`config.mk`:
```
export PLATFORM = ihp-sg13g2
export DESIGN_NAME = load_store_unit_flat
export DESIGN_NICKNAME = d
export VERILOG_FILES = /design/src/rtl/lsu_pkg.sv /design/src/rtl/load_store_unit_if.sv /design/src/rtl/lsu_align.sv /design/src/rtl/load_store_unit.sv /design/src/flat_wrapper.sv
export SDC_FILE = /design/constraint.sdc
export NUM_CORES = 1
export LEC_CHECK = 0
export BUFFER_PORTS_ARGS = -buffer_cell sg13g2_buf_2
export CAP_MARGIN = 20
export CORE_ASPECT_RATIO = 1.25
export CORE_MARGIN = 20
export CORE_UTILIZATION = 54
export CTS_CLUSTER_DIAMETER = 200
export DETAILED_ROUTE_END_ITERATION = 10
export PLACE_DENSITY = 0.83
export SLEW_MARGIN = 10
export SYNTH_ARGS = -nofsm -noshare
export SYNTH_HDL_FRONTEND = slang
export SYNTH_HIERARCHICAL = 1
export SYNTH_SLANG_ARGS = --single-unit
export TNS_END_PERCENT = 50
```
`constraint.sdc`:
```
create_clock -name clk -period 1.28 [get_ports clk]
set_input_delay 0.256 -clock clk [delete_from_list [all_inputs] [get_ports clk]]
set_output_delay 0.256 -clock clk [all_outputs]
set_load 0.02 [all_outputs]
```
`src/rtl/lsu_pkg.sv`:
```
// Shared state type, funct3 codes and request-legality helpers for the
// RV32I load/store unit.
package lsu_pkg;

  typedef enum logic [2:0] {
    IDLE,
    LOAD,
    STORE,
    RMW_RD,
    RMW_WR,
    RESP
  } state_t;

  localparam logic [2:0] F3_B  = 3'b000;
  localparam logic [2:0] F3_H  = 3'b001;
  localparam logic [2:0] F3_W  = 3'b010;
  localparam logic [2:0] F3_BU = 3'b100;
  localparam logic [2:0] F3_HU = 3'b101;

  function automatic logic is_misaligned(input logic [2:0] funct3, input logic [1:0] offset);
    logic mis;
    mis = 1'b0;
    case (funct3)
      F3_H, F3_HU: mis = offset[0];
      F3_W:        mis = |offset;
      default:     mis = 1'b0;
    endcase
    return mis;
  endfunction

  // Stores only know B/H/W; loads additionally allow BU/HU.
  function automatic logic is_illegal(input logic we, input logic [2:0] funct3);
    logic bad;
    if (we) bad = funct3[2] || (funct3[1:0] == 2'b11);
    else    bad = (funct3 == 3'b011) || (funct3[2:1] == 2'b11);
    return bad;
  endfunction

endpackage

```
`src/rtl/load_store_unit_if.sv`:
```
// Request/response handshake and word-memory bus of the load/store unit.
// The master modport is the unit itself; slave is the execute stage plus memory.
interface load_store_unit_if #(
  parameter int MEM_AW = 30
);
  logic              req_valid;
  logic              req_ready;
  logic              req_we;
  logic [2:0]        req_funct3;
  logic [31:0]       req_addr;
  logic [31:0]       req_wdata;
  logic              rsp_valid;
  logic [31:0]       rsp_rdata;
  logic              rsp_err;
  logic [MEM_AW-1:0] mem_addr;
  logic              mem_re;
  logic              mem_we;
  logic [31:0]       mem_wdata;
  logic [31:0]       mem_rdata;

  modport master (
    input  req_valid, req_we, req_funct3, req_addr, req_wdata, mem_rdata,
    output req_ready, rsp_valid, rsp_rdata, rsp_err,
    output mem_addr, mem_re, mem_we, mem_wdata
  );

  modport slave (
    output req_valid, req_we, req_funct3, req_addr, req_wdata, mem_rdata,
    input  req_ready, rsp_valid, rsp_rdata, rsp_err,
    input  mem_addr, mem_re, mem_we, mem_wdata
  );
endinterface

```
`src/rtl/lsu_align.sv`:
```
// Combinational lane handling: load extraction/extension and store merge
// into an old word for read-modify-write.
module lsu_align
  import lsu_pkg::*;
(
  input  logic [31:0] rdata,
  input  logic [31:0] old_word,
  input  logic [31:0] wdata,
  input  logic [2:0]  funct3,
  input  logic [1:0]  offset,
  output logic [31:0] load_data,
  output logic [31:0] merged
);
  logic [31:0] byte_shifted;
  logic [31:0] half_shifted;
  logic [31:0] byte_mask;
  logic [31:0] half_mask;

  assign byte_shifted = rdata >> {offset, 3'b000};
  assign half_shifted = rdata >> {offset[1], 4'b0000};
  assign byte_mask    = 32'h0000_00FF << {offset, 3'b000};
  assign half_mask    = 32'h0000_FFFF << {offset[1], 4'b0000};

  always_comb begin
    load_data = '0;
    case (funct3)
      F3_B:    load_data = {{24{byte_shifted[7]}}, byte_shifted[7:0]};
      F3_BU:   load_data = {24'h0, byte_shifted[7:0]};
      F3_H:    load_data = {{16{half_shifted[15]}}, half_shifted[15:0]};
      F3_HU:   load_data = {16'h0, half_shifted[15:0]};
      F3_W:    load_data = rdata;
      default: load_data = '0;
    endcase
  end

  // Only the addressed lane of the old word is replaced.
  always_comb begin
    merged = wdata;
    case (funct3)
      F3_B:    merged = (old_word & ~byte_mask) | ((wdata & 32'h0000_00FF) << {offset, 3'b000});
      F3_H:    merged = (old_word & ~half_mask) | ((wdata & 32'h0000_FFFF) << {offset[1], 4'b0000});
      default: merged = wdata;
    endcase
  end
endmodule

```
`src/rtl/load_store_unit.sv`:
```
// RV32I load/store unit in front of a word-only memory; sub-word stores are
// performed as read-modify-write, one request in flight at a time.
module load_store_unit
  import lsu_pkg::*;
#(
  parameter int MEM_AW = 30
) (
  input logic               clk,
  input logic               rstn,
  load_store_unit_if.master bus
);
  state_t            state_q;
  state_t            state_d;
  logic [2:0]        funct3_q;
  logic [MEM_AW+1:0] addr_q;
  logic [31:0]       wdata_q;
  logic [31:0]       buf_q;
  logic [31:0]       rsp_rdata_q;
  logic              rsp_err_q;
  logic [31:0]       load_data;
  logic [31:0]       merged;
  logic              accept;
  logic              req_err;

  assign accept  = bus.req_valid && (state_q == IDLE);
  assign req_err = is_illegal(bus.req_we, bus.req_funct3)
                || is_misaligned(bus.req_funct3, bus.req_addr[1:0]);

  assign bus.mem_addr  = addr_q[MEM_AW+1:2];
  assign bus.rsp_rdata = rsp_rdata_q;
  assign bus.rsp_err   = rsp_err_q;

  lsu_align u_align (
    .rdata     (bus.mem_rdata),
    .old_word  (buf_q),
    .wdata     (wdata_q),
    .funct3    (funct3_q),
    .offset    (addr_q[1:0]),
    .load_data (load_data),
    .merged    (merged)
  );

  always_ff @(posedge clk or negedge rstn) begin
    if (!rstn) state_q <= IDLE;
    else       state_q <= state_d;
  end

  always_comb begin
    state_d       = state_q;
    bus.req_ready = 1'b0;
    bus.rsp_valid = 1'b0;
    bus.mem_re    = 1'b0;
    bus.mem_we    = 1'b0;
    bus.mem_wdata = '0;
    case (state_q)
      IDLE: begin
        bus.req_ready = 1'b1;
        if (accept) begin
          if (req_err)                    state_d = RESP;
          else if (!bus.req_we)           state_d = LOAD;
          else if (bus.req_funct3 == F3_W) state_d = STORE;
          else                            state_d = RMW_RD;
        end
      end
      LOAD: begin
        bus.mem_re = 1'b1;
        state_d    = RESP;
      end
      STORE: begin
        bus.mem_we    = 1'b1;
        bus.mem_wdata = wdata_q;
        state_d       = RESP;
      end
      RMW_RD: begin
        bus.mem_re = 1'b1;
        state_d    = RMW_WR;
      end
      RMW_WR: begin
        bus.mem_we    = 1'b1;
        bus.mem_wdata = merged;
        state_d       = RESP;
      end
      RESP: begin
        bus.rsp_valid = 1'b1;
        state_d       = IDLE;
      end
      default: state_d = IDLE;
    endcase
  end

  // Response registers only change on the way into RESP, so they hold until the next one.
  always_ff @(posedge clk or negedge rstn) begin
    if (!rstn) begin
      funct3_q    <= '0;
      addr_q      <= '0;
      wdata_q     <= '0;
      buf_q       <= '0;
      rsp_rdata_q <= '0;
      rsp_err_q   <= 1'b0;
    end else begin
      if (accept) begin
        funct3_q <= bus.req_funct3;
        addr_q   <= bus.req_addr[MEM_AW+1:0];
        wdata_q  <= bus.req_wdata;
        if (req_err) begin
          rsp_rdata_q <= '0;
          rsp_err_q   <= 1'b1;
        end
      end
      case (state_q)
        LOAD: begin
          rsp_rdata_q <= load_data;
          rsp_err_q   <= 1'b0;
        end
        STORE, RMW_WR: begin
          rsp_rdata_q <= '0;
          rsp_err_q   <= 1'b0;
        end
        RMW_RD: buf_q <= bus.mem_rdata;
        default: ;
      endcase
    end
  end
endmodule
```
`src/flat_wrapper.sv`:
```
// flat-port wrapper written by rule: the top's interface ports become plain ports
module load_store_unit_flat import lsu_pkg::*;
#(
  parameter int MEM_AW = 30
)
  (clk, rstn, bus_req_valid, bus_req_we, bus_req_funct3, bus_req_addr, bus_req_wdata, bus_mem_rdata, bus_req_ready, bus_rsp_valid, bus_rsp_rdata, bus_rsp_err, bus_mem_addr, bus_mem_re, bus_mem_we, bus_mem_wdata);
  load_store_unit_if #(.MEM_AW(MEM_AW)) bus_i ();
  input logic clk;
  input logic rstn;
  input wire logic [$bits(bus_i.req_valid)-1:0] bus_req_valid;
  input wire logic [$bits(bus_i.req_we)-1:0] bus_req_we;
  input wire logic [$bits(bus_i.req_funct3)-1:0] bus_req_funct3;
  input wire logic [$bits(bus_i.req_addr)-1:0] bus_req_addr;
  input wire logic [$bits(bus_i.req_wdata)-1:0] bus_req_wdata;
  input wire logic [$bits(bus_i.mem_rdata)-1:0] bus_mem_rdata;
  output wire logic [$bits(bus_i.req_ready)-1:0] bus_req_ready;
  output wire logic [$bits(bus_i.rsp_valid)-1:0] bus_rsp_valid;
  output wire logic [$bits(bus_i.rsp_rdata)-1:0] bus_rsp_rdata;
  output wire logic [$bits(bus_i.rsp_err)-1:0] bus_rsp_err;
  output wire logic [$bits(bus_i.mem_addr)-1:0] bus_mem_addr;
  output wire logic [$bits(bus_i.mem_re)-1:0] bus_mem_re;
  output wire logic [$bits(bus_i.mem_we)-1:0] bus_mem_we;
  output wire logic [$bits(bus_i.mem_wdata)-1:0] bus_mem_wdata;
  assign bus_i.req_valid = bus_req_valid;
  assign bus_i.req_we = bus_req_we;
  assign bus_i.req_funct3 = bus_req_funct3;
  assign bus_i.req_addr = bus_req_addr;
  assign bus_i.req_wdata = bus_req_wdata;
  assign bus_i.mem_rdata = bus_mem_rdata;
  assign bus_req_ready = bus_i.req_ready;
  assign bus_rsp_valid = bus_i.rsp_valid;
  assign bus_rsp_rdata = bus_i.rsp_rdata;
  assign bus_rsp_err = bus_i.rsp_err;
  assign bus_mem_addr = bus_i.mem_addr;
  assign bus_mem_re = bus_i.mem_re;
  assign bus_mem_we = bus_i.mem_we;
  assign bus_mem_wdata = bus_i.mem_wdata;
  load_store_unit #(.MEM_AW(MEM_AW)) u_core (.clk(clk), .rstn(rstn), .bus(bus_i));
endmodule
```
# Yosys cells after proc, flatten, opt, wreduce, memory -nomap -nowiden
# Cells that the tools add are included.
# word_totals
register_bits	135
output_inout_bits	99
elab_cells	72
in_bits	103
# op_classes
n_bitwise	6
n_shift	6
n_mux	20
eq_ne	16
n_reduce_logical	17
# op_table
cell	count
$pmux W32 S2	3
$pmux W32 S5	1
$and A32 B32 Y32	2
$mux W32	2
$not A32 Y32	2
$or A32 B32 Y32	2
$shl A16 B5 Y32	1
$shl A16 B5 Y32 const A	1
$shl A8 B5 Y32	1
$shl A8 B5 Y32 const A	1
$shr A32 B5 Y16	1
$shr A32 B5 Y8	1
$eq A3 B2 Y1 const B	5
$eq A3 B3 Y1 const B	5
$eq A3 B1 Y1 const B	3
$mux W1	9
$mux W3	3
$pmux W3 S3	1
$reduce_or A2 Y1	4
$logic_not A3 Y1	2
$reduce_bool A3 Y1	2
$eq A2 B2 Y1 const B	2
$reduce_and A2 Y1	2
$reduce_bool A2 Y1	2
5 further kinds	7

# Longest topological paths before layout
# Gate-level depths: netlist of run 1.
# depth
depth_word	7
depth_mapped	9
mapped_depth_nobuf	6

# Cells and area by module
# Netlist of run 1, hierarchy kept.
# modules_own_cells
mod	cells_each	seq_area_each_um2	area_each_um2	instances
load_store_unit	450	6613.5	10408.6	1
lsu_align	223	0.0	2539.0	1

# Worst setup path after synthesis of run 1
# OpenSTA, ideal clock, no wires.
# synth_path
kind	reg-to-output
start	reg u_core.funct3_q[0]
end	out bus_mem_wdata[0]
path_stages_with_launch	9
arrival_time_ns	0.985
n_path_buf	3
required_time_ns	1.024
setup_slack_ns	0.039
cell_sequence	dfrbpq_1 buf_8 nand2b_2 buf_8 a21o_1 buf_8 mux2_1 a22oi_1 inv_1
# synth_between
elab_chain_cells	3
elab_cells_between_ends	4
classes_between	eq/ne (1); mux (2); reduce/logical (1)
# synth_lines
item	line	text
start: declaration	load_store_unit.sv:14	logic [2:0] funct3_q;
start signal: assignment	load_store_unit.sv:102	funct3_q <= bus.req_funct3;
$eq A3 B1 Y1 / $logic_not A3 Y1 (equally long branches)	lsu_align.sv:39	case (funct3)
$pmux W32 S2 *	lsu_align.sv:39	
net u_core.merged[0]	load_store_unit.sv:21	logic [31:0] merged;
$pmux W32 S2 *	load_store_unit.sv:55	case (state_q)
end: declaration	flat_wrapper.sv:23	output wire logic [$bits(bus_i.mem_wdata)-1:0] bus_mem_wdata;
# Mark *: on every way through the listed nets, which the timed path passes. The rest lies on a longest branch.

# Worst setup path in the final report of run 1
# layout_path
start	reg u_core.funct3_q[0]
end	out bus_mem_wdata[11]
# Same word-level chain as after synthesis.

==> results of run 1 <==
-- how the worst max path moves through the flow --
| stage | slack, ns | to |
|---|---|---|
| after floorplan | 0.04 | bus_mem_wdata[0] |
| after global placement | 0.02 | bus_mem_wdata[9] |
| after detailed placement | -0.01 | bus_mem_wdata[21] |
| after CTS | -0.36 | bus_mem_wdata[21] |
| after global routing | -0.45 | bus_mem_wdata[21] |
| final | -0.36 | bus_mem_wdata[11] |
-- state kept, by name, summed over array words and instances, names as in the netlist --
signal	cells
u_core/addr_q	32
u_core/buf_q	32
u_core/bus.rsp_rdata	32
u_core/wdata_q	32
u_core/funct3_q	3
u_core/state_q	3
u_core/bus.rsp_err	1
-- kinds of logic after synthesis --
kind of cell / synth area share
buf+inv: 0.0786
mux: 0.203
flops: 0.511
compound gates: 0.0956
simple gates: 0.112
-- placed cells by master, fill, tap and decap left out, types with 3 or more instances in the layout --
master and instances:
or2_1 3, nor2_1 7, dfrbpq_1 131, dfrbpq_2 4
buf_1 78, a22oi_1 96, inv_1 43, inv_2 3
o21ai_1 8, buf_8 58, nor2_2 31, buf_4 9
buf_2 221, buf_16 16, a21oi_1 6, mux2_1 145
nand3_1 43, nor3_2 4, nor2b_1 3, nand2_1 46
nand2b_1 11
-- worst max-delay path, stage by stage (launching register included) --
cell	delay, ns
dfrbpq_2	0.18
buf_1	0.07
or2_1	0.14
a21oi_2	0.18
a22oi_1	0.13
nand2_1	0.06
a22oi_1	0.10
inv_1	0.05
buf_2	0.10
-- metrics by stage --
step | hold WS [ns] | power (mW) | worst slack (ns)
floorplan | 0.297 | 14.2 | 0.0391
global placement | 0.298 | 16.4 | 0.0162
detailed placement | 0.301 | 16.5 | -0.0133
CTS | 0.0437 | 22.1 | -0.362
global route | 0.0376 | 23.4 | -0.447
finish | 0.0606 | 22.4 | -0.362
-- area by class of cell --
type                    instances  area share
clock buffers                  49      0.0884
repair buffers                333       0.193
flip-flops and latches        135       0.389
clock inverters                 7     0.00224
multi-input cells             419       0.314
inverters                      39      0.0128
-- per-layer routing --
layer	routed length, um	global-route usage	vias to the layer above
Metal3	13000	0.161	210
Metal1	-	-	3095
Metal5	0	0	-
Metal4	1430	0.00426	0
Metal2	17400	0.289	2988
-- power by group --
part	internal, mW	switching, mW
sequential	8.36	0.949
combinational	3.86	3.95
clock	3.72	1.57
total	15.9	6.47
-- timing repair --
action                                  in CTS  in global routing
setup buffers                               11                  2
pin swaps                                   10                  8
gates resized for setup                     22                 22
endpoints found under the setup margin      35                 65
hold buffers                                 0                  0
==> report_table.html, run 1 <==
<table>
<tr><th>Metric</th><th>Value</th></tr>
<tr><th colspan="2">Yosys</th></tr>
<tr><td>Total nets after synthesis</td><td>776</td></tr>
<tr><td>Synthesis-stage register bit count</td><td>between 100 and 150</td></tr>
<tr><td>Post-synthesis sequential area ratio</td><td>0.511</td></tr>
<tr><td>Leading post-synthesis cells by cell area</td><td>dfrbpq_1 (51%), mux2_1 (20%), a22oi_1 (8.0%)</td></tr>
<tr><td>Mapped Avg Cell Area</td><td>approximately 19 sq um</td></tr>
<tr><td>Most frequently used cell type in the post-synthesis netlist</td><td>mux2_1</td></tr>
<tr><td>Warning count from the yosys run</td><td>5</td></tr>
<tr><td>Cell taking the most area after synthesis</td><td>dfrbpq_1</td></tr>
<tr><td>Most frequent cells after synthesis</td><td>mux2_1 (145), dfrbpq_1 (135), a22oi_1 (96)</td></tr>
<tr><td>Gate count of the mapped netlist</td><td>673</td></tr>
<tr><td>Number of distinct standard cells referenced by the synthesized netlist</td><td>29</td></tr>
<tr><td>Summed instance area of the synthesized netlist</td><td>between 0.01 and 0.015 sq mm</td></tr>
<tr><td>Area share of the largest cell type after synthesis</td><td>0.511</td></tr>
<tr><td>Flip-flop cell with the highest count after synthesis</td><td>dfrbpq_1</td></tr>
<tr><th colspan="2">STA</th></tr>
<tr><td>Final WS setup</td><td>-0.362 ns</td></tr>
<tr><td>Hold Violations, Final</td><td>0</td></tr>
<tr><td>Max Clock Freq</td><td>0.609 GHz</td></tr>
<tr><td>Relative slew slack</td><td>0.887</td></tr>
<tr><td>Max-fanout violation count</td><td>1</td></tr>
<tr><td>Post-Route Skew</td><td>0.00722 ns</td></tr>
<tr><td>Pin slew with the least headroom to its limit</td><td>roughly 0.28 ns</td></tr>
<tr><td>Count of final setup violators</td><td>34</td></tr>
<tr><td>Unrepaired setup endpoints after global routing</td><td>yes</td></tr>
<tr><td>Final min period</td><td>1.64 ns</td></tr>
<tr><td>Final TNS setup</td><td>-10.52 ns</td></tr>
<tr><td>Final clock period utilization by the worst path</td><td>1.28</td></tr>
<tr><td>Max-slew violation total from the final report</td><td>0</td></tr>
<tr><th colspan="2">Floorplanning</th></tr>
<tr><td>Count of boundary I/O pins</td><td>202</td></tr>
<tr><td>Row count</td><td>45</td></tr>
<tr><td>Tap cells</td><td>0</td></tr>
<tr><td>Die boundary width</td><td>roughly 180 um</td></tr>
<tr><td>Starting density of the core</td><td>0.551</td></tr>
<tr><td>Std-Cell Core Area</td><td>0.0235 sq mm</td></tr>
<tr><td>Die Footprint</td><td>0.0380 sq mm</td></tr>
<tr><td>Vert. Die Dim</td><td>213 um</td></tr>
<tr><th colspan="2">Critical path</th></tr>
<tr><td>Worst-path fanout max</td><td>8</td></tr>
<tr><td>Start of the worst register-to-register path</td><td>u_core/addr_q[0]</td></tr>
<tr><td>Cell depth of the worst flop-to-flop path</td><td>9</td></tr>
<tr><td>Crit path required time</td><td>1.02 ns</td></tr>
<tr><td>Worst setup path startpoint</td><td>u_core/funct3_q[0]</td></tr>
<tr><td>Element type at the critical path end</td><td>output pin</td></tr>
<tr><td>Category of the worst setup path launch point</td><td>flop</td></tr>
<tr><td>Crit Reg-Reg Endpoint</td><td>u_core/bus.rsp_rdata[23]</td></tr>
<tr><td>R2R setup slack</td><td>0.04 ns</td></tr>
<tr><td>Setup CP Type</td><td>reg2out</td></tr>
<tr><td>Data arrival time of the worst path</td><td>1.39 ns</td></tr>
<tr><th colspan="2">Power and ir drop</th></tr>
<tr><td>Power per cell area</td><td>1320 mW/mm^2</td></tr>
<tr><td>Static leakage</td><td>between 500 and 600 nW</td></tr>
<tr><td>Max IR drop VDD</td><td>around 27 mV</td></tr>
<tr><th colspan="2">Layout</th></tr>
<tr><td>Share of layout cells above drive strength 1</td><td>0.362</td></tr>
<tr><td>Antenna diode count</td><td>0</td></tr>
<tr><td>Layout Utilization</td><td>0.723</td></tr>
<tr><td>Layout Cell Area excl Fill</td><td>0.0170 sq mm</td></tr>
<tr><td>Storage cell area</td><td>0.00662 sq mm</td></tr>
<tr><td>Final std cells w/o fill</td><td>982</td></tr>
<tr><td>Post-layout net count</td><td>1080</td></tr>
<tr><td>Area of the multi-input gates</td><td>between 0.005 and 0.006 sq mm</td></tr>
<tr><td>Layout filler cell count</td><td>slightly below 1000</td></tr>
<tr><td>Syn-to-layout area delta</td><td>31.3%</td></tr>
<tr><th colspan="2">Clocking</th></tr>
<tr><td>Max Root-Sink Buffers</td><td>3</td></tr>
<tr><td>Cell at the root of the clock tree</td><td>buf_8</td></tr>
<tr><td>Clock Pin Slew Worst Setup and Hold Paths</td><td>0.02 ns</td></tr>
<tr><td>Number of clock sinks seen by CTS</td><td>between 100 and 150</td></tr>
<tr><td>Clock latency of the later-clocked register in the worst-skew pair</td><td>0.37 ns</td></tr>
<tr><td>Number of buffers added by the clock tree synthesis step</td><td>49</td></tr>
<tr><td>Level count of the clock H-tree</td><td>5</td></tr>
<tr><td>Clock tree from TritonCTS</td><td>done</td></tr>
<tr><th colspan="2">Global routing</th></tr>
<tr><td>Global route total overflow</td><td>0</td></tr>
<tr><td>Antenna violations before repair</td><td>0</td></tr>
<tr><td>Largest net degree at the start of global routing</td><td>17</td></tr>
<tr><td>Number of global-route vias before repair</td><td>6223</td></tr>
<tr><td>Combined global-route utilization of all metal layers</td><td>0.110</td></tr>
<tr><td>First-pass GRT wire length</td><td>46300 um</td></tr>
<tr><th colspan="2">Route</th></tr>
<tr><td>Total Routed Length</td><td>31800 um</td></tr>
<tr><td>Detailed-route DRC error count</td><td>0</td></tr>
<tr><td>DR WL/cell</td><td>32.4 um</td></tr>
<tr><td>Initial DRC Count</td><td>331</td></tr>
<tr><td>DRT Pass-1 Iters</td><td>4</td></tr>
<tr><td>Total number of vias</td><td>between 6000 and 7000</td></tr>
<tr><td>Number of antenna-violating nets in the routed design</td><td>0</td></tr>
<tr><td>Routed vias/inst</td><td>6.41</td></tr>
<tr><th colspan="2">Place</th></tr>
<tr><td>Cell area reported after detailed placement</td><td>0.0151 sq mm</td></tr>
<tr><td>Number of port buffers</td><td>201</td></tr>
<tr><td>Placed Instances</td><td>913</td></tr>
<tr><td>Placer Congestion</td><td>0.566</td></tr>
<tr><td>Hpwl dp</td><td>24400 um</td></tr>
<tr><th colspan="2">Outcome</th></tr>
<tr><td>Violated checks</td><td>max-fanout violations, negative setup slack</td></tr>
<tr><td>Result of the run</td><td>finished with violations</td></tr>
<tr><th colspan="2">Min path</th></tr>
<tr><td>Worst hold path stage count</td><td>3</td></tr>
<tr><td>Min-Delay Path Class</td><td>in2reg</td></tr>
<tr><td>Capture endpoint of the worst hold path</td><td>u_core/state_q[1]</td></tr>
<tr><td>Hold wc startpoint</td><td>bus_req_we</td></tr>
<tr><th colspan="2">Run</th></tr>
<tr><td># Max-Cap Violations</td><td>0</td></tr>
</table>
Note: power is estimated with default switching activity, not from simulation.
==> run 2, diff against run 1 <==
--- a/config.mk
+++ b/config.mk
@@ -9,10 +9,10 @@
 export CAP_MARGIN = 20
 export CORE_ASPECT_RATIO = 1.25
 export CORE_MARGIN = 20
-export CORE_UTILIZATION = 54
+export CORE_UTILIZATION = 34
 export CTS_CLUSTER_DIAMETER = 200
 export DETAILED_ROUTE_END_ITERATION = 10
-export PLACE_DENSITY = 0.83
+export PLACE_DENSITY = 0.56
 export SLEW_MARGIN = 10
 export SYNTH_ARGS = -nofsm -noshare
 export SYNTH_HDL_FRONTEND = slang
==> report_table.html, run 2 (synthesis gave the netlist of run 1 again) <==
<table>
<tr><th>Metric</th><th>Value</th></tr>
<tr><th colspan="2">Outcome</th></tr>
<tr><td>Result of the run</td><td>finished with violations (unchanged)</td></tr>
<tr><td>Violated checks</td><td>max-fanout violations, negative setup slack (unchanged)</td></tr>
<tr><th colspan="2">Critical path</th></tr>
<tr><td>Category of the worst setup path launch point</td><td>flop (unchanged)</td></tr>
<tr><td>Worst-path fanout max</td><td>5 (was 8)</td></tr>
<tr><td>Setup CP Type</td><td>reg2out (unchanged)</td></tr>
<tr><td>Element type at the critical path end</td><td>output pin (unchanged)</td></tr>
<tr><td>Crit path required time</td><td>1.02 ns (about the same)</td></tr>
<tr><td>Data arrival time of the worst path</td><td>1.37 ns (was 1.39 ns)</td></tr>
<tr><th colspan="2">Clocking</th></tr>
<tr><td>Clock tree from TritonCTS</td><td>done (unchanged)</td></tr>
<tr><td>Cell at the root of the clock tree</td><td>buf_8 (unchanged)</td></tr>
<tr><td>Clock Pin Slew Worst Setup and Hold Paths</td><td>0.02 ns (about the same)</td></tr>
<tr><td>Level count of the clock H-tree</td><td>5 (unchanged)</td></tr>
<tr><td>Clock latency of the later-clocked register in the worst-skew pair</td><td>0.38 ns (was 0.37 ns)</td></tr>
<tr><td>Number of clock sinks seen by CTS</td><td>135 (unchanged)</td></tr>
<tr><td>Number of buffers added by the clock tree synthesis step</td><td>49 (unchanged)</td></tr>
<tr><td>Max Root-Sink Buffers</td><td>3 (unchanged)</td></tr>
<tr><th colspan="2">STA</th></tr>
<tr><td>Post-Route Skew</td><td>0.0171 ns (was 0.00722 ns)</td></tr>
<tr><td>Final TNS setup</td><td>-10.33 ns (was -10.52 ns)</td></tr>
<tr><td>Max-fanout violation count</td><td>1 (unchanged)</td></tr>
<tr><td>Unrepaired setup endpoints after global routing</td><td>yes (unchanged)</td></tr>
<tr><td>Final clock period utilization by the worst path</td><td>1.27 (was 1.28)</td></tr>
<tr><td>Final min period</td><td>1.62 ns (was 1.64 ns)</td></tr>
<tr><td>Relative slew slack</td><td>0.889 (was 0.887)</td></tr>
<tr><td>Max-slew violation total from the final report</td><td>0 (unchanged)</td></tr>
<tr><td>Max Clock Freq</td><td>0.615 GHz (was 0.609 GHz)</td></tr>
<tr><td>Final WS setup</td><td>-0.345 ns (was -0.362 ns)</td></tr>
<tr><td>Hold Violations, Final</td><td>0 (unchanged)</td></tr>
<tr><td>Pin slew with the least headroom to its limit</td><td>0.278 ns (was 0.284 ns)</td></tr>
<tr><td>Count of final setup violators</td><td>33 (was 34)</td></tr>
<tr><th colspan="2">Layout</th></tr>
<tr><td>Storage cell area</td><td>0.00662 sq mm (unchanged)</td></tr>
<tr><td>Highest-count cells in the layout ignoring fill and taps</td><td>buf_2 (223), mux2_1 (145), dfrbpq_1 (131), a22oi_1 (96), buf_8 (71) (was buf_2 (221), mux2_1 (145), dfrbpq_1 (131), a22oi_1 (96), buf_1 (78))</td></tr>
<tr><td>Syn-to-layout area delta</td><td>33.8% (was 31.3%)</td></tr>
<tr><td>Post-layout net count</td><td>1088 (was 1080)</td></tr>
<tr><td>Antenna diode count</td><td>0 (unchanged)</td></tr>
<tr><td>Area of the multi-input gates</td><td>0.00536 sq mm (was 0.00534 sq mm)</td></tr>
<tr><td>Most common cell after layout, fill and taps aside</td><td>buf_2 (unchanged)</td></tr>
<tr><td>Share of layout cells above drive strength 1</td><td>0.381 (was 0.362)</td></tr>
<tr><td>Layout filler cell count</td><td>2223 (was 982)</td></tr>
<tr><th colspan="2">Floorplanning</th></tr>
<tr><td>Die boundary width</td><td>215 um (was 179 um)</td></tr>
<tr><td>Row count</td><td>57 (was 45)</td></tr>
<tr><td>Std-Cell Core Area</td><td>0.0375 sq mm (was 0.0235 sq mm)</td></tr>
<tr><td>Die Footprint</td><td>0.0554 sq mm (was 0.0380 sq mm)</td></tr>
<tr><td>Starting density of the core</td><td>0.345 (was 0.551)</td></tr>
<tr><td>Vert. Die Dim</td><td>258 um (was 213 um)</td></tr>
<tr><td>Tap cells</td><td>0 (unchanged)</td></tr>
<tr><td>Count of boundary I/O pins</td><td>202 (unchanged)</td></tr>
<tr><th colspan="2">Global routing</th></tr>
<tr><td>Combined global-route utilization of all metal layers</td><td>0.0794 (was 0.110)</td></tr>
<tr><td>Number of global-route vias before repair</td><td>6496 (was 6223)</td></tr>
<tr><td>Global route total overflow</td><td>0 (unchanged)</td></tr>
<tr><td>Largest net degree at the start of global routing</td><td>17 (unchanged)</td></tr>
<tr><td>First-pass GRT wire length</td><td>48200 um (was 46300 um)</td></tr>
<tr><td>Antenna violations before repair</td><td>0 (unchanged)</td></tr>
<tr><th colspan="2">Place</th></tr>
<tr><td>Number of port buffers</td><td>201 (unchanged)</td></tr>
<tr><td>Hpwl dp</td><td>26800 um (was 24400 um)</td></tr>
<tr><td>Placer Congestion</td><td>0.540 (was 0.566)</td></tr>
<tr><td>Worst Setup Slack post-DPL</td><td>-0.0267 ns (was -0.0133 ns)</td></tr>
<tr><th colspan="2">Run</th></tr>
<tr><td># Max-Cap Violations</td><td>0 (unchanged)</td></tr>
<tr><th colspan="2">Route</th></tr>
<tr><td>Number of antenna-violating nets in the routed design</td><td>0 (unchanged)</td></tr>
<tr><td>Total number of vias</td><td>5905 (was 6293)</td></tr>
<tr><td>DR WL/cell</td><td>33.2 um (was 32.4 um)</td></tr>
<tr><td>Initial DRC Count</td><td>237 (was 331)</td></tr>
<tr><td>Routed vias/inst</td><td>5.96 (was 6.41)</td></tr>
<tr><td>DRT Pass-1 Iters</td><td>4 (unchanged)</td></tr>
<tr><td>Detailed-route DRC error count</td><td>0 (unchanged)</td></tr>
<tr><td>Total Routed Length</td><td>32900 um (was 31800 um)</td></tr>
<tr><th colspan="2">Power and ir drop</th></tr>
<tr><td>Max IR drop VDD</td><td>22.5 mV (was 27.0 mV)</td></tr>
<tr><td>Power per cell area</td><td>1310 mW/mm^2 (was 1320 mW/mm^2)</td></tr>
<tr><td>Static leakage</td><td>1410 nW (was 573 nW)</td></tr>
<tr><th colspan="2">Min path</th></tr>
<tr><td>Min-Delay Path Class</td><td>in2reg (unchanged)</td></tr>
</table>
[run 2: cell types whose count changed in the layout (fill, tap and decap cells not counted), sizes merged]
cell / change
buf: +6
dlygate4sd3: +2
[run 2: cell type report]
| cell class | count | share of cell area |
|---|---|---|
| clock buffers | 49 | 0.0868 |
| clock inverters | 7 | 0.00220 |
| inverters | 39 | 0.0125 |
| multi-input cells | 419 | 0.309 |
| flip-flops and latches | 135 | 0.382 |
| repair buffers | 341 | 0.207 |
[run 2: layer usage]
layer	wire length (um)	up-vias	GRT usage
Metal2	17000	2752	0.188
Metal3	15600	52	0.135
Metal5	5	-	0
Metal1	-	3099	-
Metal4	215	2	0.000161
[run 2: path summary, 6_finish.rpt]
kind | from | end | slack, ns | cells past startpoint
setup / recovery | u_core/funct3_q[0] | bus_mem_wdata[1] | -0.34 | 7
hold / removal | bus_req_we | u_core/state_q[1] | 0.06 | 3
max in group asynchronous | rstn | u_core/bus.rsp_rdata[14] | 0.68 | 3
setup reg to reg | u_core/addr_q[0] | u_core/bus.rsp_rdata[25] | 0.01 | 9
min in group asynchronous | rstn | u_core/bus.rsp_rdata[12] | 0.31 | 2
hold reg to reg | u_core/buf_q[4] | u_core/buf_q[4] | 0.31 | 1
[run 2: timing repair]
action                                  in CTS  in global routing
endpoints found under the setup margin      35                 60
gates cloned                                 0                  0
endpoints found under the hold margin        0                  2
pin swaps                                   19                 18
hold buffers                                 0                  2
setup buffers                                7                  3
gates resized for setup                     23                 20
[run 2: per-stage QoR]
stage | total power [mW] | cell area, sq um | hold slack [ns] | util | std cells
final | 22.7 | 17300 | 0.0638 | 0.462 | 990
after global routing | 23.8 | 17300 | 0.00166 | 0.462 | 990
after CTS | 22.6 | 17100 | 0.0385 | 0.457 | 985
after detailed placement | 17.0 | 15400 | 0.304 | 0.410 | 922
after global placement | 17.0 | 15400 | 0.309 | 0.410 | 922
after floorplan | 14.2 | 13000 | 0.297 | - | 673
[run 2: critical path, stage by stage, from the launching register on]
cell and delay, ns:
dfrbpq_1 0.17, nand2b_2 0.13, a21o_2 0.22, buf_1 0.10, mux2_1 0.12, a22oi_1 0.11
inv_1 0.05, buf_2 0.10
[run 2: power by group]
part	internal [mW]	switching, mW
clock network	3.72	1.57
registers	8.36	0.902
logic	4.16	3.95
total	16.2	6.42
==> run 3, diff against run 2 <==
--- a/config.mk
+++ b/config.mk
@@ -5,14 +5,14 @@
 export SDC_FILE = /design/constraint.sdc
 export NUM_CORES = 1
 export LEC_CHECK = 0
-export BUFFER_PORTS_ARGS = -buffer_cell sg13g2_buf_2
 export CAP_MARGIN = 20
 export CORE_ASPECT_RATIO = 1.25
 export CORE_MARGIN = 20
 export CORE_UTILIZATION = 34
 export CTS_CLUSTER_DIAMETER = 200
 export DETAILED_ROUTE_END_ITERATION = 10
-export PLACE_DENSITY = 0.56
+export DONT_BUFFER_PORTS = 1
+export PLACE_DENSITY = 0.5
 export SLEW_MARGIN = 10
 export SYNTH_ARGS = -nofsm -noshare
 export SYNTH_HDL_FRONTEND = slang
==> report_table.html, run 3 (synthesis gave the netlist of run 1 again) <==
<table>
<tr><th>Metric</th><th>Value</th></tr>
<tr><th colspan="2">Outcome</th></tr>
<tr><td>Result of the run</td><td>finished with violations (unchanged)</td></tr>
<tr><td>Violated checks</td><td>max-fanout violations, negative setup slack (unchanged)</td></tr>
<tr><th colspan="2">Layout</th></tr>
<tr><td>Layout Utilization</td><td>0.447 (was 0.462)</td></tr>
<tr><td>Syn-to-layout area delta</td><td>29.5% (was 33.8%)</td></tr>
<tr><td>Layout filler cell count</td><td>2174 (was 2223)</td></tr>
<tr><td>Post-layout net count</td><td>959 (was 1088)</td></tr>
<tr><td>Highest-count cells in the layout ignoring fill and taps</td><td>mux2_1 (145), dfrbpq_1 (127), a22oi_1 (96), dlygate4sd3_1 (92), buf_8 (62) (was buf_2 (223), mux2_1 (145), dfrbpq_1 (131), a22oi_1 (96), buf_8 (71))</td></tr>
<tr><td>Most common cell after layout, fill and taps aside</td><td>mux2_1 (was buf_2)</td></tr>
<tr><td>Final std cells w/o fill</td><td>861 (was 990)</td></tr>
<tr><td>Antenna diode count</td><td>0 (unchanged)</td></tr>
<tr><td>Layout Cell Area excl Fill</td><td>0.0168 sq mm (was 0.0173 sq mm)</td></tr>
<tr><td>Share of layout cells above drive strength 1</td><td>0.233 (was 0.381)</td></tr>
<tr><th colspan="2">Clocking</th></tr>
<tr><td>Level count of the clock H-tree</td><td>5 (unchanged)</td></tr>
<tr><td>Clock Pin Slew Worst Setup and Hold Paths</td><td>0.03 ns (was 0.02 ns)</td></tr>
<tr><td>Number of clock sinks seen by CTS</td><td>135 (unchanged)</td></tr>
<tr><td>Clock latency of the later-clocked register in the worst-skew pair</td><td>0.37 ns (was 0.38 ns)</td></tr>
<tr><td>Number of buffers added by the clock tree synthesis step</td><td>49 (unchanged)</td></tr>
<tr><td>Cell at the root of the clock tree</td><td>buf_8 (unchanged)</td></tr>
<tr><td>Max Root-Sink Buffers</td><td>3 (unchanged)</td></tr>
<tr><td>Clock tree from TritonCTS</td><td>done (unchanged)</td></tr>
<tr><th colspan="2">Floorplanning</th></tr>
<tr><td>Die Footprint</td><td>0.0554 sq mm (unchanged)</td></tr>
<tr><td>Tap cells</td><td>0 (unchanged)</td></tr>
<tr><td>Die boundary width</td><td>215 um (unchanged)</td></tr>
<tr><td>Row count</td><td>57 (unchanged)</td></tr>
<tr><td>Vert. Die Dim</td><td>258 um (unchanged)</td></tr>
<tr><td>Std-Cell Core Area</td><td>0.0375 sq mm (unchanged)</td></tr>
<tr><td>Count of boundary I/O pins</td><td>202 (unchanged)</td></tr>
<tr><td>Starting density of the core</td><td>0.345 (unchanged)</td></tr>
<tr><th colspan="2">STA</th></tr>
<tr><td>Post-Route Skew</td><td>0.00669 ns (was 0.0171 ns)</td></tr>
<tr><td>Hold Violations, Final</td><td>0 (unchanged)</td></tr>
<tr><td>Final min period</td><td>1.61 ns (was 1.62 ns)</td></tr>
<tr><td>Max-fanout violation count</td><td>1 (unchanged)</td></tr>
<tr><td>Pin slew with the least headroom to its limit</td><td>0.227 ns (was 0.278 ns)</td></tr>
<tr><td>Unrepaired setup endpoints after global routing</td><td>yes (unchanged)</td></tr>
<tr><td>Relative slew slack</td><td>0.910 (was 0.889)</td></tr>
<tr><td>Max Clock Freq</td><td>0.621 GHz (was 0.615 GHz)</td></tr>
<tr><td>Final WS setup</td><td>-0.330 ns (was -0.345 ns)</td></tr>
<tr><td>Hold slack</td><td>0.00694 ns (was 0.0638 ns)</td></tr>
<tr><td>Final TNS setup</td><td>-9.87 ns (was -10.33 ns)</td></tr>
<tr><td>Count of final setup violators</td><td>36 (was 33)</td></tr>
<tr><td>Max-slew violation total from the final report</td><td>0 (unchanged)</td></tr>
<tr><td>Final clock period utilization by the worst path</td><td>1.26 (was 1.27)</td></tr>
<tr><th colspan="2">Critical path</th></tr>
<tr><td>Start of the worst register-to-register path</td><td>u_core/funct3_q[1] (was u_core/addr_q[0])</td></tr>
<tr><td>Category of the worst setup path launch point</td><td>flop (unchanged)</td></tr>
<tr><td>Element type at the critical path end</td><td>output pin (unchanged)</td></tr>
<tr><td>Worst setup path startpoint</td><td>u_core/funct3_q[0] (unchanged)</td></tr>
<tr><td>Worst-path fanout max</td><td>8 (was 5)</td></tr>
<tr><td>CP Cell Sequence</td><td>nand2b_2 -&gt; buf_1 -&gt; nor3_2 -&gt; buf_8 -&gt; a22oi_1 -&gt; nand2_1 -&gt; a22oi_1 -&gt; inv_2 (was nand2b_2 -&gt; a21o_2 -&gt; buf_1 -&gt; mux2_1 -&gt; a22oi_1 -&gt; inv_1 -&gt; buf_2)</td></tr>
<tr><td>Crit path max-delay cell type</td><td>dfrbpq_2 (was a21o_2)</td></tr>
<tr><td>Cell depth of the worst flop-to-flop path</td><td>11 (was 9)</td></tr>
<tr><td>Crit Reg-Reg Endpoint</td><td>u_core/bus.rsp_rdata[25] (unchanged)</td></tr>
<tr><td>Data arrival time of the worst path</td><td>1.35 ns (was 1.37 ns)</td></tr>
<tr><td>Setup CP Type</td><td>reg2out (unchanged)</td></tr>
<tr><td>Critical path's largest stage delay</td><td>0.19 ns (was 0.22 ns)</td></tr>
<tr><td>R2R setup slack</td><td>-0.01 ns (was 0.01 ns)</td></tr>
<tr><td>Crit path required time</td><td>1.02 ns (about the same)</td></tr>
<tr><td>Crit-path most repeated cell</td><td>a22oi_1</td></tr>
<tr><th colspan="2">Route</th></tr>
<tr><td>Detailed-route DRC error count</td><td>0 (unchanged)</td></tr>
<tr><td>Total Routed Length</td><td>33800 um (was 32900 um)</td></tr>
<tr><td>Sum of Metal4 wire segment lengths after detailed routing</td><td>586 um (was 215 um)</td></tr>
<tr><td>Initial DRC Count</td><td>238 (was 237)</td></tr>
<tr><td>Routed vias/inst</td><td>6.54 (was 5.96)</td></tr>
<tr><td>DRT Metal2 WL</td><td>17400 um (was 17000 um)</td></tr>
<tr><td>Number of antenna-violating nets in the routed design</td><td>0 (unchanged)</td></tr>
<tr><td>Total number of vias</td><td>5633 (was 5905)</td></tr>
<tr><td>DRT Pass-1 Iters</td><td>4 (unchanged)</td></tr>
<tr><td>WL Metal3</td><td>15800 um (was 15600 um)</td></tr>
<tr><td>DR WL/cell</td><td>39.3 um (was 33.2 um)</td></tr>
<tr><th colspan="2">Global routing</th></tr>
<tr><td>Largest net degree at the start of global routing</td><td>136 (was 17)</td></tr>
<tr><td>Antenna violations before repair</td><td>0 (unchanged)</td></tr>
<tr><td>First-pass GRT wire length</td><td>47100 um (was 48200 um)</td></tr>
<tr><td>Global route total overflow</td><td>0 (unchanged)</td></tr>
<tr><td>Number of global-route vias before repair</td><td>5693 (was 6496)</td></tr>
<tr><td>Combined global-route utilization of all metal layers</td><td>0.0789 (was 0.0794)</td></tr>
<tr><th colspan="2">Power and ir drop</th></tr>
<tr><td>Max IR drop VDD</td><td>17.5 mV (was 22.5 mV)</td></tr>
<tr><td>Relative contribution of sequential cells to total power</td><td>0.456 (was 0.409)</td></tr>
<tr><td>Switching share of total power</td><td>0.285 (was 0.283)</td></tr>
<tr><td>Static leakage</td><td>1450 nW (was 1410 nW)</td></tr>
<tr><td>Power per cell area</td><td>1310 mW/mm^2 (about the same)</td></tr>
<tr><td>Logic pwr share</td><td>0.302 (was 0.358)</td></tr>
<tr><td>Internal power summed over all cells</td><td>15.7 mW (was 16.2 mW)</td></tr>
<tr><td>Sum of internal, switching and leakage power</td><td>21.9 mW (was 22.7 mW)</td></tr>
<tr><td>Switching power</td><td>6.26 mW (was 6.42 mW)</td></tr>
<tr><td>Clock power share</td><td>0.242 (was 0.233)</td></tr>
<tr><th colspan="2">Min path</th></tr>
<tr><td>Min-Delay Path Class</td><td>in2async (was in2reg)</td></tr>
<tr><th colspan="2">Place</th></tr>
<tr><td>Placer Congestion</td><td>0.555 (was 0.540)</td></tr>
<tr><td>Worst Setup Slack post-DPL</td><td>-0.0409 ns (was -0.0267 ns)</td></tr>
<tr><td>Number of port buffers</td><td>0 (was 201)</td></tr>
<tr><td>Placed Instances</td><td>680 (was 922)</td></tr>
<tr><td>Cell area reported after detailed placement</td><td>0.0131 sq mm (was 0.0154 sq mm)</td></tr>
<tr><td>Hpwl dp</td><td>25100 um (was 26800 um)</td></tr>
<tr><th colspan="2">Run</th></tr>
<tr><td># Max-Cap Violations</td><td>0 (unchanged)</td></tr>
</table>
[run 3: cell types whose count changed in the layout (fill, tap and decap cells not counted), moves of 7 or more]
cell           delta
buf_2           -201
inv_2            +30
buf_8             -9
dlygate4sd3_1    +90
inv_1            -30
nand2_1           +7
nand2_2           -7
buf_1            -11
[run 3: power groups by stage]
stage                     clock, mW  sequential [mW]  combinational [mW]
after floorplan                   0             9.20                4.96
after global placement            0             10.1                5.67
after detailed placement          0             10.1                5.75
after CTS                      5.36             10.1                6.12
after global routing           5.58             10.3                7.16
final                          5.31             10.0                6.63
[run 3: cell type report]
| type | instances | area [sq um] | share of cell area |
|---|---|---|---|
| Multi-Input combinational cell | 419 | 5360 | 0.319 |
| Inverter | 39 | 270 | 0.0161 |
| Clock buffer | 49 | 1500 | 0.0897 |
| Sequential cell | 135 | 6630 | 0.395 |
| Clock inverter | 7 | 38.1 | 0.00227 |
| Timing Repair Buffer | 212 | 2970 | 0.177 |
[run 3: repair_timing]
action / CTS / global route
setup buffers: 9 / 24
pin swaps: 15 / 29
gates cloned: 0 / 0
gates resized for setup: 56 / 36
endpoints found under the setup margin: 51 / 74
endpoints found under the hold margin: 57 / 35
hold buffers: 57 / 35
[run 3: how the worst max path moves through the flow]
stage                   endpoint  slack (ns)  cells after the start
6_report       bus_mem_wdata[13]       -0.33                      8
5_1_grt        bus_mem_wdata[10]       -0.43                      8
4_1_cts        bus_mem_wdata[22]       -0.35                      7
3_5_place_dp    bus_mem_wdata[5]       -0.04                      6
3_3_place_gp    bus_mem_wdata[3]       -0.02                      6
2_1_floorplan   bus_mem_wdata[0]        0.04                      8
[run 3: metal layers]
layer / part of all wire / vias to the layer above / track usage
Metal3: 0.47 / 87 / 0.132
Metal4: 0.017 / 0 / 0
Metal2: 0.52 / 2705 / 0.189
Metal1: - / 2841 / -
Metal5: 0 / - / 0
[run 3: critical path: cells and delay by family, from the launching register on]
family | cells | cell delay, ns
buf+inv | 3 | 0.29
simple gates | 3 | 0.32
flops | 1 | 0.19
compound gates | 2 | 0.19
